==> src/rtl/i2s_pkg.sv <==
// Shared constants and state encoding for the I2S clock generator.
package i2s_pkg;

  localparam int MCLK_HALF_DFLT      = 2;
  localparam int BCLK_HALF_DFLT      = 16;
  localparam int SLOT_BITS_DFLT      = 16;
  localparam int STARTUP_CYCLES_DFLT = 512;

  typedef enum logic [1:0] {
    ST_STARTUP,
    ST_IDLE,
    ST_RUN,
    ST_STOPPING
  } state_t;

endpackage

==> src/rtl/clk_toggle_div.sv <==
// Half-period counter: strobes tgl on the last cycle of each half-period.
module clk_toggle_div
  import i2s_pkg::*;
#(
  parameter int W = 8
) (
  input  logic         clk,
  input  logic         reset,
  input  logic         clear,
  input  logic [W-1:0] half,
  output logic         tgl
);

  logic [W-1:0] cnt;

  assign tgl = !clear && (cnt == half - W'(1));

  always_ff @(posedge clk or posedge reset) begin
    if (reset) begin
      cnt <= '0;
    end else if (clear || tgl) begin
      cnt <= '0;
    end else begin
      cnt <= cnt + W'(1);
    end
  end

endmodule

==> src/rtl/i2s_clock_gen.sv <==
// MCLK/BCLK/LRCLK generator with startup hold, clean stop and
// frame-aligned runtime ratio changes.
//
// state       | meaning
// ST_STARTUP  | post-reset hold, every output low
// ST_IDLE     | mclk running, bclk/lrclk parked low
// ST_RUN      | bclk/lrclk generation active
// ST_STOPPING | enable dropped, finishing the current frame
module i2s_clock_gen
  import i2s_pkg::*;
#(
  parameter int MCLK_HALF      = MCLK_HALF_DFLT,
  parameter int BCLK_HALF_W    = 8,
  parameter int SLOT_W         = 6,
  parameter int DEF_BCLK_HALF  = BCLK_HALF_DFLT,
  parameter int DEF_SLOT_BITS  = SLOT_BITS_DFLT,
  parameter int STARTUP_CYCLES = STARTUP_CYCLES_DFLT
) (
  input  logic                   clk,
  input  logic                   reset,
  input  logic                   enable,
  input  logic                   cfg_valid,
  input  logic [BCLK_HALF_W-1:0] cfg_bclk_half,
  input  logic [SLOT_W-1:0]      cfg_slot_bits,
  output logic                   mclk,
  output logic                   bclk,
  output logic                   lrclk,
  output logic                   bclk_rise,
  output logic                   bclk_fall,
  output logic                   frame_start,
  output logic                   running,
  output logic                   cfg_pending
);

  localparam int MCLK_W  = $clog2(MCLK_HALF) + 1;
  localparam int START_W = $clog2(STARTUP_CYCLES + 1);

  state_t state, state_nxt;

  logic [START_W-1:0]     start_cnt;
  logic [SLOT_W-1:0]      bitcnt;
  logic [BCLK_HALF_W-1:0] bclk_half_act, bclk_half_pend;
  logic [SLOT_W-1:0]      slot_bits_act, slot_bits_pend;

  logic gen_active, mclk_tgl, bclk_tgl;
  logic rise_c, fall_c, slot_end, boundary, stop_now, enter_run;

  clk_toggle_div #(.W(MCLK_W)) u_mclk_div (
    .clk   (clk),
    .reset (reset),
    .clear (state == ST_STARTUP),
    .half  (MCLK_W'(MCLK_HALF)),
    .tgl   (mclk_tgl)
  );

  clk_toggle_div #(.W(BCLK_HALF_W)) u_bclk_div (
    .clk   (clk),
    .reset (reset),
    .clear (!gen_active),
    .half  (bclk_half_act),
    .tgl   (bclk_tgl)
  );

  assign gen_active = (state == ST_RUN) || (state == ST_STOPPING);
  assign rise_c     = bclk_tgl && !bclk;
  assign fall_c     = bclk_tgl && bclk;
  assign slot_end   = fall_c && (bitcnt == slot_bits_act - SLOT_W'(1));
  assign boundary   = slot_end && lrclk;
  assign stop_now   = (state == ST_STOPPING) && !enable && boundary;
  assign enter_run  = (state_nxt == ST_RUN) && !gen_active;

  always_comb begin
    state_nxt = state;
    case (state)
      ST_STARTUP:
        if (start_cnt == START_W'(STARTUP_CYCLES - 1))
          state_nxt = enable ? ST_RUN : ST_IDLE;
      ST_IDLE:     if (enable)  state_nxt = ST_RUN;
      ST_RUN:      if (!enable) state_nxt = ST_STOPPING;
      ST_STOPPING:
        if (enable)        state_nxt = ST_RUN;
        else if (boundary) state_nxt = ST_IDLE;
      default:     state_nxt = ST_STARTUP;
    endcase
  end

  always_ff @(posedge clk or posedge reset) begin
    if (reset) begin
      state          <= ST_STARTUP;
      start_cnt      <= '0;
      mclk           <= 1'b0;
      bclk           <= 1'b0;
      lrclk          <= 1'b0;
      bitcnt         <= '0;
      bclk_rise      <= 1'b0;
      bclk_fall      <= 1'b0;
      frame_start    <= 1'b0;
      running        <= 1'b0;
      bclk_half_act  <= BCLK_HALF_W'(DEF_BCLK_HALF);
      slot_bits_act  <= SLOT_W'(DEF_SLOT_BITS);
      bclk_half_pend <= '0;
      slot_bits_pend <= '0;
      cfg_pending    <= 1'b0;
    end else begin
      state   <= state_nxt;
      running <= (state_nxt == ST_RUN) || (state_nxt == ST_STOPPING);

      if (state == ST_STARTUP) begin
        start_cnt <= start_cnt + START_W'(1);
        mclk      <= 1'b0;
      end else if (mclk_tgl) begin
        mclk <= ~mclk;
      end

      if (!gen_active) begin
        bclk   <= 1'b0;
        lrclk  <= 1'b0;
        bitcnt <= '0;
      end else begin
        if (bclk_tgl) bclk <= ~bclk;
        if (slot_end) begin
          bitcnt <= '0;
          lrclk  <= ~lrclk;
        end else if (fall_c) begin
          bitcnt <= bitcnt + SLOT_W'(1);
        end
      end

      // The final fall of a stopping frame parks the clocks without strobes.
      bclk_rise   <= rise_c && !stop_now;
      bclk_fall   <= fall_c && !stop_now;
      frame_start <= enter_run || (boundary && !stop_now);

      if (boundary && cfg_pending) begin
        bclk_half_act <= bclk_half_pend;
        slot_bits_act <= slot_bits_pend;
        cfg_pending   <= 1'b0;
      end
      // A load coincident with a boundary stays pending for the next one.
      if (cfg_valid) begin
        bclk_half_pend <= (cfg_bclk_half == '0) ? BCLK_HALF_W'(1) : cfg_bclk_half;
        slot_bits_pend <= (cfg_slot_bits == '0) ? SLOT_W'(1) : cfg_slot_bits;
        cfg_pending    <= 1'b1;
      end
    end
  end

endmodule

==> config.mk <==
export PLATFORM = ihp-sg13g2
export DESIGN_NAME = i2s_clock_gen
export DESIGN_NICKNAME = d
export VERILOG_FILES = /design/src/rtl/i2s_pkg.sv /design/src/rtl/clk_toggle_div.sv /design/src/rtl/i2s_clock_gen.sv
export SDC_FILE = /design/constraint.sdc
export NUM_CORES = 1
export LEC_CHECK = 0
export BUFFER_PORTS_ARGS = -buffer_cell sg13g2_buf_2
export CAP_MARGIN = 25
export CELL_PAD_IN_SITES_DETAIL_PLACEMENT = 0
export CELL_PAD_IN_SITES_GLOBAL_PLACEMENT = 1
export CORE_MARGIN = 25
export CORE_UTILIZATION = 49
export DETAILED_ROUTE_END_ITERATION = 12
export GPL_ROUTABILITY_DRIVEN = 0
export PLACE_DENSITY_LB_ADDON = 0.15
export SLEW_MARGIN = 15
export SYNTH_ARGS = -nofsm -noshare
export SYNTH_HDL_FRONTEND = slang
export SYNTH_SLANG_ARGS = --single-unit
==> constraint.sdc <==
create_clock -name clk -period 1.8 [get_ports clk]
set_input_delay 0.18 -clock clk [delete_from_list [all_inputs] [get_ports clk]]
set_output_delay 0.18 -clock clk [all_outputs]
set_load 0.02 [all_outputs]
==> key figures, run 1 <==
Outcome
  • Outcome: finished with violations
  • Failing checks: max-fanout violations

Layout
  • Final core occ: 57.6%
  • Count of nets after finishing: around 350
  • Commonest non-fill, non-tap cells in the layout: dfrbpq_1 (63), buf_2 (25), mux2_1 (23)
  • Most common library cell in the layout ignoring fill and taps: dfrbpq_1
  • Area delta synth->final: 12.9%
  • Diodes inserted: 0
  • Share of layout cells above drive strength 1: ~15%

Timing
  • Max Clock Skew: slightly above 8 ps
  • Period utilisation layout: 87.6%
  • Final Hold Viols: 0
  • Fin Setup TNS: 0 ps
  • Fin crit period: between 1500 and 2000 ps
  • Setup violators final: 0
  • Slew headroom: a little under 90%
  • Worst Tran Pin Value: 321 ps
  • Max-fanout violation count: 1
  • Fmax: around 630 MHz
  • RSZ-0062 raised after global routing: false
  • Max Slew Vio Count: 0

Clock network
  • Clock-pin slew on the worst setup and hold paths: 30 ps
  • Number of clock sinks: 63
  • Skew-Pair Late Insertion Delay: 340 ps
  • CTS tree: built
  • Buffer depth of the longest clock path: 2
  • TritonCTS buffer count: 17
  • CTS Root Cell: buf_4
  • Post-CTS Resized: 0
  • Max H-tree Level: 4

Drt
  • WL Metal4: 49 um
  • Wire per inst: ~23 um
  • Vias: 2003
  • 1st-iter DRT viols: 90
  • Metal3 Wirelength: 3.87 mm
  • Vias per inst: 6.00
  • Residual DRC: 0
  • Drt pass-1 iters: 5
  • Routed WL: around 7.8 mm
  • DRT Metal2 WL: 3.91 mm
  • Post-route ant nets: 0

Global route
  • GRT Resource Usage Total: 4.83%
  • First-pass GRT wire length: around 13 mm
  • Largest net degree at the start of global routing: 17
  • Initial antenna violation count: 0
  • Via count of the first global-routing pass: 2147
  • Grt ovf: 0

Pwr
  • PD cells: 488 nW/um^2
  • Lkg Pwr: 321 nW
  • Peak supply drop: 4540 uV

Run
  • Number of max-cap violations: 0

Yosys
  • Cell area after synthesis: 5480 sq um
  • Largest family of logic cells by synthesized area: simple AND/OR/NAND/NOR gates
  • Simple-gate share of the synthesized area: between 10% and 20%
  • Compound-Gate Fraction of Synth Area: 6.19%
  • Primary FF master, synth: dfrbpq_1
  • Post-synthesis cell count: 275
  • Register bit total from synthesis: 63
  • Count of cell types in the netlist: 34
  • Synth warnings: 1
  • Mux cell area share after synthesis: 9.08%
  • Xor and xnor area share after synthesis: 7.68%
  • Mapped Nets: 293
  • Mean Syn Cell Area: 19.9 sq um
  • Seq/Total Area, Yosys: 56.3%

Worst setup path
  • Worst Setup End Kind: flip-flop
  • Worst-path fanout max: 7
  • Setup crit start kind: flip-flop
  • Cell count of the worst reg-to-reg path: 8
  • Setup CP Type: flip-flop to flip-flop
  • WP data arrival: about 1800 ps
  • Required time of the critical path: 2010 ps

Floorplanning
  • # Taps: 0
  • Die Y: 156 um
  • Starting Density: 51.1%
  • Die width: 156 um
  • I/O pin count: 26
  • Cell Rows: 27
  • Core ar.: approximately 11000 sq um
  • Die footprint: roughly 24000 sq um

Min path
  • Worst hold path depth: 3
  • Worst Hold Class: primary input to flip-flop

Placed design
  • Port Buffer Count: 25
  • Post-DP HPWL: a little under 6 mm
repair_timing:
item                                    CTS  global route
hold endpoints to repair                  1             2
setup buffers                             0             0
endpoints found under the setup margin    0             0
hold buffers                              1             2
cell type report:
| cell class | count | area, sq um |
|---|---|---|
| fill | 563 | 4550 |
| sequential | 63 | 3090 |
| multi-input combinational | 192 | 2210 |
| timing repair buffer | 48 | 421 |
| clock buffer | 17 | 392 |
| inverter | 13 | 70.8 |
| clock inverter | 1 | 5.44 |
critical path: stages (launching register included):
cell and delay [ps]:
dfrbpq_1 210, xnor2_1 130, mux2_1 190, o21ai_1 90, and3_2 180, and3_2 170, nand3_1 140, buf_1 190
mux2_2 170
logic make-up (layout without fill, tap and decap cells):
family                    count (synthesis)  in the layout
and+or+nand+nor                         101            101
muxes                                    27             27
DFF                                      63             63
xor gates and xnor gates                 29             29
buffers and inverters                    20             79
AOI/OAI and AO/OA                        35             35
path summary, 6_finish.rpt:
path	start	slack [ps]	endpoint
worst min register to register	u_mclk_div.cnt[0]	260	u_mclk_div.cnt[0]
worst min-delay path	cfg_bclk_half[4]	20	bclk_half_pend[4]
worst max register to register	bclk_half_act[5]	220	bclk_half_act[4]
max in group asynchronous	reset	1180	lrclk
min in group asynchronous	reset	110	bclk_half_pend[0]
worst max-delay path	bclk_half_act[5]	220	bclk_half_act[4]
state kept, by name (all words and copies together), names as in the netlist:
name,flops
running,1
bclk,1
state,1
u_bclk_div.cnt,8
slot_bits_act,6
u_mclk_div.cnt,2
bclk_half_act,8
start_cnt,10
bclk_half_pend,8
frame_start,1
bclk_fall,1
mclk,1
cfg_pending,1
bitcnt,6
lrclk,1
slot_bits_pend,6
bclk_rise,1
synth_stat cells (2+ instances only):
library cell / instances / area share [%]
dfrbpq_1: 63 / 56
mux2_1: 23 / 7.6
nor2_1: 19 / 2.5
xnor2_1: 17 / 4.5
a21oi_1: 16 / 2.6
nand2_1: 14 / 1.9
inv_1: 13 / 1.3
o21ai_1: 13 / 2.2
nand3_1: 12 / 2.0
xor2_1: 12 / 3.2
nor2b_1: 8 / 1.3
or2_1: 7 / 1.2
nor3_1: 6 / 0.99
nor4_1: 6 / 1.2
and2_1: 5 / 0.83
nand4_1: 5 / 0.99
or3_1: 5 / 1.2
buf_1: 4 / 0.53
mux2_2: 4 / 1.5
nand2b_1: 3 / 0.50
a21o_1: 2 / 0.46
a221oi_1: 2 / 0.53
a22oi_1: 2 / 0.40
and3_2: 2 / 0.46
nand3b_1: 2 / 0.46
or4_1: 2 / 0.53
routing by layer:
metal	vias up	part of all wire [%]	global-route usage [%]
Metal4	0	0.63	0
Metal3	18	49	8.48
Metal5	-	0	0
Metal2	860	50	11.1
Metal1	1125	-	-
power by group:
group / switching [mW] / internal [mW] / total (mW)
logic: 0.0341 / 0.0335 / 0.0676
registers: 0.00947 / 1.90 / 1.91
clock network: 0.371 / 0.670 / 1.04
metrics by stage:
stage / std cells / worst slack, ps / power [mW] / hold slack (ps) / cell area (sq um)
floorplan: 275 / 308 / 1.97 / 233 / 5480
global placement: 313 / 263 / 1.99 / 248 / 5740
detailed placement: 313 / 211 / 1.99 / 250 / 5740
CTS: 332 / 206 / 3.04 / 9.60 / 6150
global route: 334 / 112 / 3.12 / 3.75 / 6180
finish: 334 / 224 / 3.02 / 18.5 / 6180
(Power assumes the default switching activity.)
==> run 2, diff against run 1 <==
Settings changed: CORE_MARGIN 25 to 22.
==> key figures, run 2 (same netlist as run 1, synthesis figures left out) <==
Outcome
  • Outcome: finished with violations
  • Failing checks: max-fanout violations

Clock network
  • Buffer depth of the longest clock path: 2 (unchanged)
  • CTS tree: built
  • Hold Buf Count CTS: 1 (unchanged)
  • Skew-Pair Late Insertion Delay: 330 ps (about the same)
  • TritonCTS buffer count: 17 (unchanged)
  • Clock-pin slew on the worst setup and hold paths: 30 ps (about the same)
  • CTS Root Cell: buf_4
  • Post-CTS Resized: 0 (unchanged)
  • Max H-tree Level: 4 (unchanged)
  • Postcts setup bufs: 0 (unchanged)
  • Number of clock sinks: 63 (unchanged)

Drt
  • 1st-iter DRT viols: 57 (-37%)
  • Vias per inst: 6.10 (+1.8%)
  • Metal3 Wirelength: 3.92 mm (+1.2%)
  • DRT Metal2 WL: 3.93 mm (+0.41%)
  • WL Metal4: 53 um (+8.2%)
  • Post-route ant nets: 0 (unchanged)
  • Vias: 2020 (+0.85%)
  • Drt pass-1 iters: 4 (-1)
  • Routed WL: 7.90 mm (+0.86%)
  • Residual DRC: 0 (unchanged)
  • Wire per inst: 23.9 um (+1.8%)

Layout
  • Area delta synth->final: 12.4%
  • Count of nets after finishing: 350 (-0.85%)
  • Final non-filler cell total: 331 (-0.90%)
  • Largest Register: start_cnt
  • Max reg flops: 10 (unchanged)
  • Most common library cell in the layout ignoring fill and taps: dfrbpq_1
  • Layout filler cell count: 563 (unchanged)
  • Commonest non-fill, non-tap cells in the layout: dfrbpq_1 (63), buf_2 (28), mux2_1 (23)
  • Diodes inserted: 0 (unchanged)
  • Final instance area: 6160 sq um (-0.41%)
  • Final core occ: 57.1% (-0.50 points)
  • Share of layout cells above drive strength 1: 16.3% (+1.0 points)

Placed design
  • Setup WS pre-CTS: 198 ps (-13.4 ps)
  • Post-DP HPWL: 5.95 mm (+0.19%)
  • Port Buffer Count: 25 (unchanged)
  • Placed Instance Area: 5730 sq um (-0.16%)
  • Placed insts: 311 (-0.64%)

Floorplanning
  • Die footprint: 22400 sq um (-7.6%)
  • Starting Density: 50.8% (-0.23 points)
  • Die width: 150 um (-3.9%)
  • I/O pin count: 26 (unchanged)
  • # Taps: 0 (unchanged)
  • Cell Rows: 27 (unchanged)
  • Core ar.: 10800 sq um (+0.46%)
  • Die Y: 150 um (-3.9%)

Global route
  • Largest net degree at the start of global routing: 17 (unchanged)
  • Initial antenna violation count: 0 (unchanged)
  • First-pass GRT wire length: 13.1 mm (+2.3%)
  • Grt ovf: 0 (unchanged)
  • GRT Resource Usage Total: 5.40% (+0.57 points)
  • Via count of the first global-routing pass: 2165 (+0.84%)

Timing
  • Fmax: 632 MHz (-0.33%)
  • Final Hold Viols: 0 (unchanged)
  • Final worst setup slack: 219 ps (-5.28 ps)
  • Max Clock Skew: 2.76 ps (-5.32 ps)
  • Period utilisation layout: 87.9% (+0.29 points)
  • RSZ-0062 raised after global routing: false
  • Max-fanout violation count: 1 (unchanged)
  • Worst Tran Pin Value: 310 ps (-11.2 ps)
  • Setup violators final: 0 (unchanged)
  • Fin Setup TNS: 0 ps (unchanged)
  • Fin crit period: 1580 ps (+5.28 ps)
  • Slew headroom: 87.6% (+0.45 points)
  • Max Slew Vio Count: 0 (unchanged)

Worst setup path
  • Setup slack, reg-to-reg: 220 ps (about the same)
  • WP data arrival: 1800 ps (about the same)
  • Worst Setup End Kind: flip-flop
  • Setup crit start kind: flip-flop
  • Setup CP Type: flip-flop to flip-flop
  • Required time of the critical path: 2010 ps (about the same)
  • Worst-path fanout max: 8 (+1)

Pwr
  • PD cells: 491 nW/um^2 (+0.52%)
  • Peak supply drop: 4030 uV (-11%)
  • Lkg Pwr: 326 nW (+1.7%)

Run
  • Number of max-cap violations: 0 (unchanged)

Min path
  • Worst Hold Class: primary input to flip-flop
-- run 2: cell types whose count changed in the layout (fill, tap and decap cells not counted) --
cell           previous run  this run
dlygate4sd3_1             3         2
buf_1                    20        15
buf_2                    25        28
-- run 2: final timing paths --
kind	cells after the start	startpoint	end
worst max register to register	8	bclk_half_act[5]	bclk_half_act[4]
max in group asynchronous	4	reset	start_cnt[8]
worst min-delay path	3	cfg_bclk_half[4]	bclk_half_pend[4]
worst max-delay path	8	bclk_half_act[5]	bclk_half_act[4]
min in group asynchronous	2	reset	bitcnt[1]
worst min register to register	1	u_mclk_div.cnt[0]	u_mclk_div.cnt[0]
-- run 2: layout make-up --
type | count | area (sq um) | area share (%)
inverters | 13 | 70.8 | 1.15
flip-flops and latches | 63 | 3090 | 50.1
clock inverters | 1 | 5.44 | 0.0884
repair buffers | 45 | 396 | 6.42
multi-input cells | 192 | 2210 | 35.9
clock buffers | 17 | 392 | 6.36
-- run 2: critical path, stage by stage, from the launching register on --
cell	delay, ps
dfrbpq_1	210
xnor2_1	130
mux2_1	190
o21ai_1	90
and3_2	170
and3_2	170
nand3_1	120
buf_1	200
mux2_2	180
-- run 2: power by group --
group          total [mW]  internal (mW)  switching, mW
registers            1.91           1.90        0.00968
clock network        1.04          0.670          0.373
logic              0.0683         0.0331         0.0351
-- run 2: metrics by stage --
step,power [mW],hold WS [ps]
2_1_floorplan,1.97,233
3_3_place_gp,2.00,246
3_5_place_dp,2.00,249
4_1_cts,3.05,3.18
5_1_grt,3.12,3.78
6_report,3.02,23.5
-- run 2: layer usage --
layer	up-vias	GRT usage (%)	share of wire, %
Metal1	1113	-	-
Metal3	7	9.33	50
Metal2	900	12.6	50
Metal4	0	0	0.67
Metal5	-	0	0
==> run 3, diff against run 2 <==
--- a/config.mk
+++ b/config.mk
@@ -12,4 +12,6 @@
 export CORE_MARGIN = 22
 export CORE_UTILIZATION = 49
+export CTS_CLUSTER_DIAMETER = 50
+export CTS_CLUSTER_SIZE = 5
 export DETAILED_ROUTE_END_ITERATION = 12
 export GPL_ROUTABILITY_DRIVEN = 0
==> constraint.sdc (replaced) <==
create_clock -name clk -period 1.8 [get_ports clk]
set_input_delay 0.27 -clock clk [delete_from_list [all_inputs] [get_ports clk]]
set_output_delay 0.27 -clock clk [all_outputs]
set_load 0.02 [all_outputs]
==> key figures, run 3 (same netlist as run 1, synthesis figures left out) <==
Drt
  • Post-route ant nets: 0 (unchanged)
  • 1st-iter DRT viols: 101 (+77%)
  • Routed WL: 7.89 mm (about the same)
  • Wire per inst: 24.0 um (+0.54%)
  • Vias per inst: 6.07 (-0.54%)
  • Vias: 1997 (-1.1%)
  • Residual DRC: 0 (unchanged)
  • Drt pass-1 iters: 4 (unchanged)

Floorplanning
  • Cell Rows: 27 (unchanged)
  • # Taps: 0 (unchanged)
  • Die Y: 150 um (unchanged)
  • Die width: 150 um (unchanged)
  • Core ar.: 10800 sq um (unchanged)
  • Die footprint: 22400 sq um (unchanged)
  • Starting Density: 50.8% (unchanged)
  • I/O pin count: 26 (unchanged)

Layout
  • Share of layout cells above drive strength 1: 16.7% (+0.40 points)
  • Most common library cell in the layout ignoring fill and taps: dfrbpq_1
  • Diodes inserted: 0 (unchanged)
  • Area delta synth->final: 11.9%
  • Commonest non-fill, non-tap cells in the layout: dfrbpq_1 (63), buf_2 (29), mux2_1 (23)
  • Count of nets after finishing: 348 (-0.57%)
  • Largest Register: start_cnt
  • Final instance area: 6130 sq um (-0.50%)
  • Max reg flops: 10 (unchanged)

Global route
  • Grt ovf: 0 (unchanged)
  • Largest net degree at the start of global routing: 17 (unchanged)
  • GRT Resource Usage Total: 5.35% (-0.046 points)
  • Via count of the first global-routing pass: 2183 (+0.83%)
  • Initial antenna violation count: 0 (unchanged)
  • First-pass GRT wire length: 13.1 mm (unchanged)

Timing
  • Final worst setup slack: 237 ps (+18.6 ps)
  • Final Hold Viols: 0 (unchanged)
  • Max Slew Vio Count: 0 (unchanged)
  • RSZ-0062 raised after global routing: false
  • Worst Tran Pin Value: 298 ps (-12.5 ps)
  • Fmax: 640 MHz (+1.2%)
  • Setup violators final: 0 (unchanged)
  • Period utilisation layout: 86.8% (-1.0 points)
  • Max-fanout violation count: 1 (unchanged)
  • Slew headroom: 88.1% (+0.50 points)
  • Fin crit period: 1560 ps (-18.6 ps)
  • Fin Setup TNS: 0 ps (unchanged)
  • Max Clock Skew: 5.04 ps (+2.27 ps)

Clock network
  • Clock-pin slew on the worst setup and hold paths: 30 ps (about the same)
  • CTS tree: built
  • Number of clock sinks: 63 (unchanged)
  • Hold Buf Count CTS: 0 (-1)
  • TritonCTS buffer count: 17 (unchanged)
  • Post-CTS Resized: 0 (unchanged)
  • Postcts setup bufs: 0 (unchanged)
  • Skew-Pair Late Insertion Delay: 330 ps (about the same)
  • Buffer depth of the longest clock path: 2 (unchanged)
  • Max H-tree Level: 4 (unchanged)
  • CTS Root Cell: buf_4

Pwr
  • Seq pwr share: 63.4% (+0.2 points)
  • Power Total: 3.02 mW (-0.16%)
  • Lkg Pwr: 327 nW (+0.26%)
  • Switching Fraction: 13.8% (-0.055 points)
  • Clk network pwr share: 34.5% (about the same)
  • PD cells: 493 nW/um^2 (+0.35%)
  • Switching power: 415 uW (-0.55%)
  • Combinational share of power: 2.2% (about the same)
  • Internal: 2.60 mW (about the same)
  • Peak supply drop: 4920 uV (+22%)

Outcome
  • Outcome: finished with violations
  • Failing checks: max-fanout violations

Worst setup path
  • Worst-path fanout max: 8 (unchanged)
  • Required time of the critical path: 2010 ps (about the same)
  • Setup CP Type: flip-flop to flip-flop
  • WP data arrival: 1780 ps (-20 ps)
  • Setup crit start kind: flip-flop
  • Worst Setup End Kind: flip-flop

Placed design
  • Port Buffer Count: 25 (unchanged)
  • Setup WS pre-CTS: 219 ps (+21.3 ps)
  • Placed Instance Area: 5730 sq um (about the same)
  • Post-DP HPWL: 5.92 mm (-0.48%)

Min path
  • Worst Hold Class: primary input to flip-flop

Run
  • Number of max-cap violations: 0 (unchanged)
-- run 3: changes by cell type in the layout (fill, tap and decap cells not counted), sizes merged --
cell / change
dlygate4sd3: -2
-- run 3: through the flow --
step	instances	util, %	hold slack, ps
final	329	56.9	74.1
after global routing	329	56.9	49.2
after CTS	329	56.9	63.0
after detailed placement	311	53.2	249
after global placement	311	53.2	246
after floorplan	275	-	238
-- run 3: critical path, stage by stage, from the launching register on --
cell and delay (ps):
dfrbpq_1 210, xnor2_1 130, mux2_1 190, o21ai_1 90, and3_2 170, and3_2 170
nand3_1 120, buf_1 190, mux2_2 180
-- run 3: final timing paths --
path / slack [ps] / endpoint / startpoint / depth (start not counted)
max in group asynchronous: 1070 / start_cnt[1] / reset / 4
min in group asynchronous: 250 / slot_bits_pend[4] / reset / 2
max: 240 / bclk_half_act[4] / bclk_half_act[5] / 8
max reg2reg: 240 / bclk_half_act[4] / bclk_half_act[5] / 8
min: 70 / state[0] / enable / 2
min reg2reg: 260 / u_mclk_div.cnt[0] / u_mclk_div.cnt[0] / 1
-- run 3: power by group through the flow --
| stage | sequential (mW) | clock [mW] | combinational, mW |
|---|---|---|---|
| floorplan | 1.93 | 0 | 0.0377 |
| global placement | 1.93 | 0 | 0.0661 |
| detailed placement | 1.93 | 0 | 0.0672 |
| CTS | 1.91 | 1.06 | 0.0672 |
| global route | 1.91 | 1.12 | 0.0737 |
| finish | 1.91 | 1.04 | 0.0661 |
-- run 3: final cells by class --
type	instances	area [sq um]
Inverter	13	70.8
Timing Repair Buffer	43	365
Fill cell	568	4650
Multi-Input combinational cell	192	2210
Clock inverter	1	5.44
Clock buffer	17	392
Sequential cell	63	3090
-- run 3: routing by layer --
layer   up-vias  wire length (um)  global-route usage (%)
Metal2      874              3990                    12.7
Metal1     1112                 -                       -
Metal4        0                69                       0
Metal3       11              3830                    9.14
Metal5        -                 0                       0
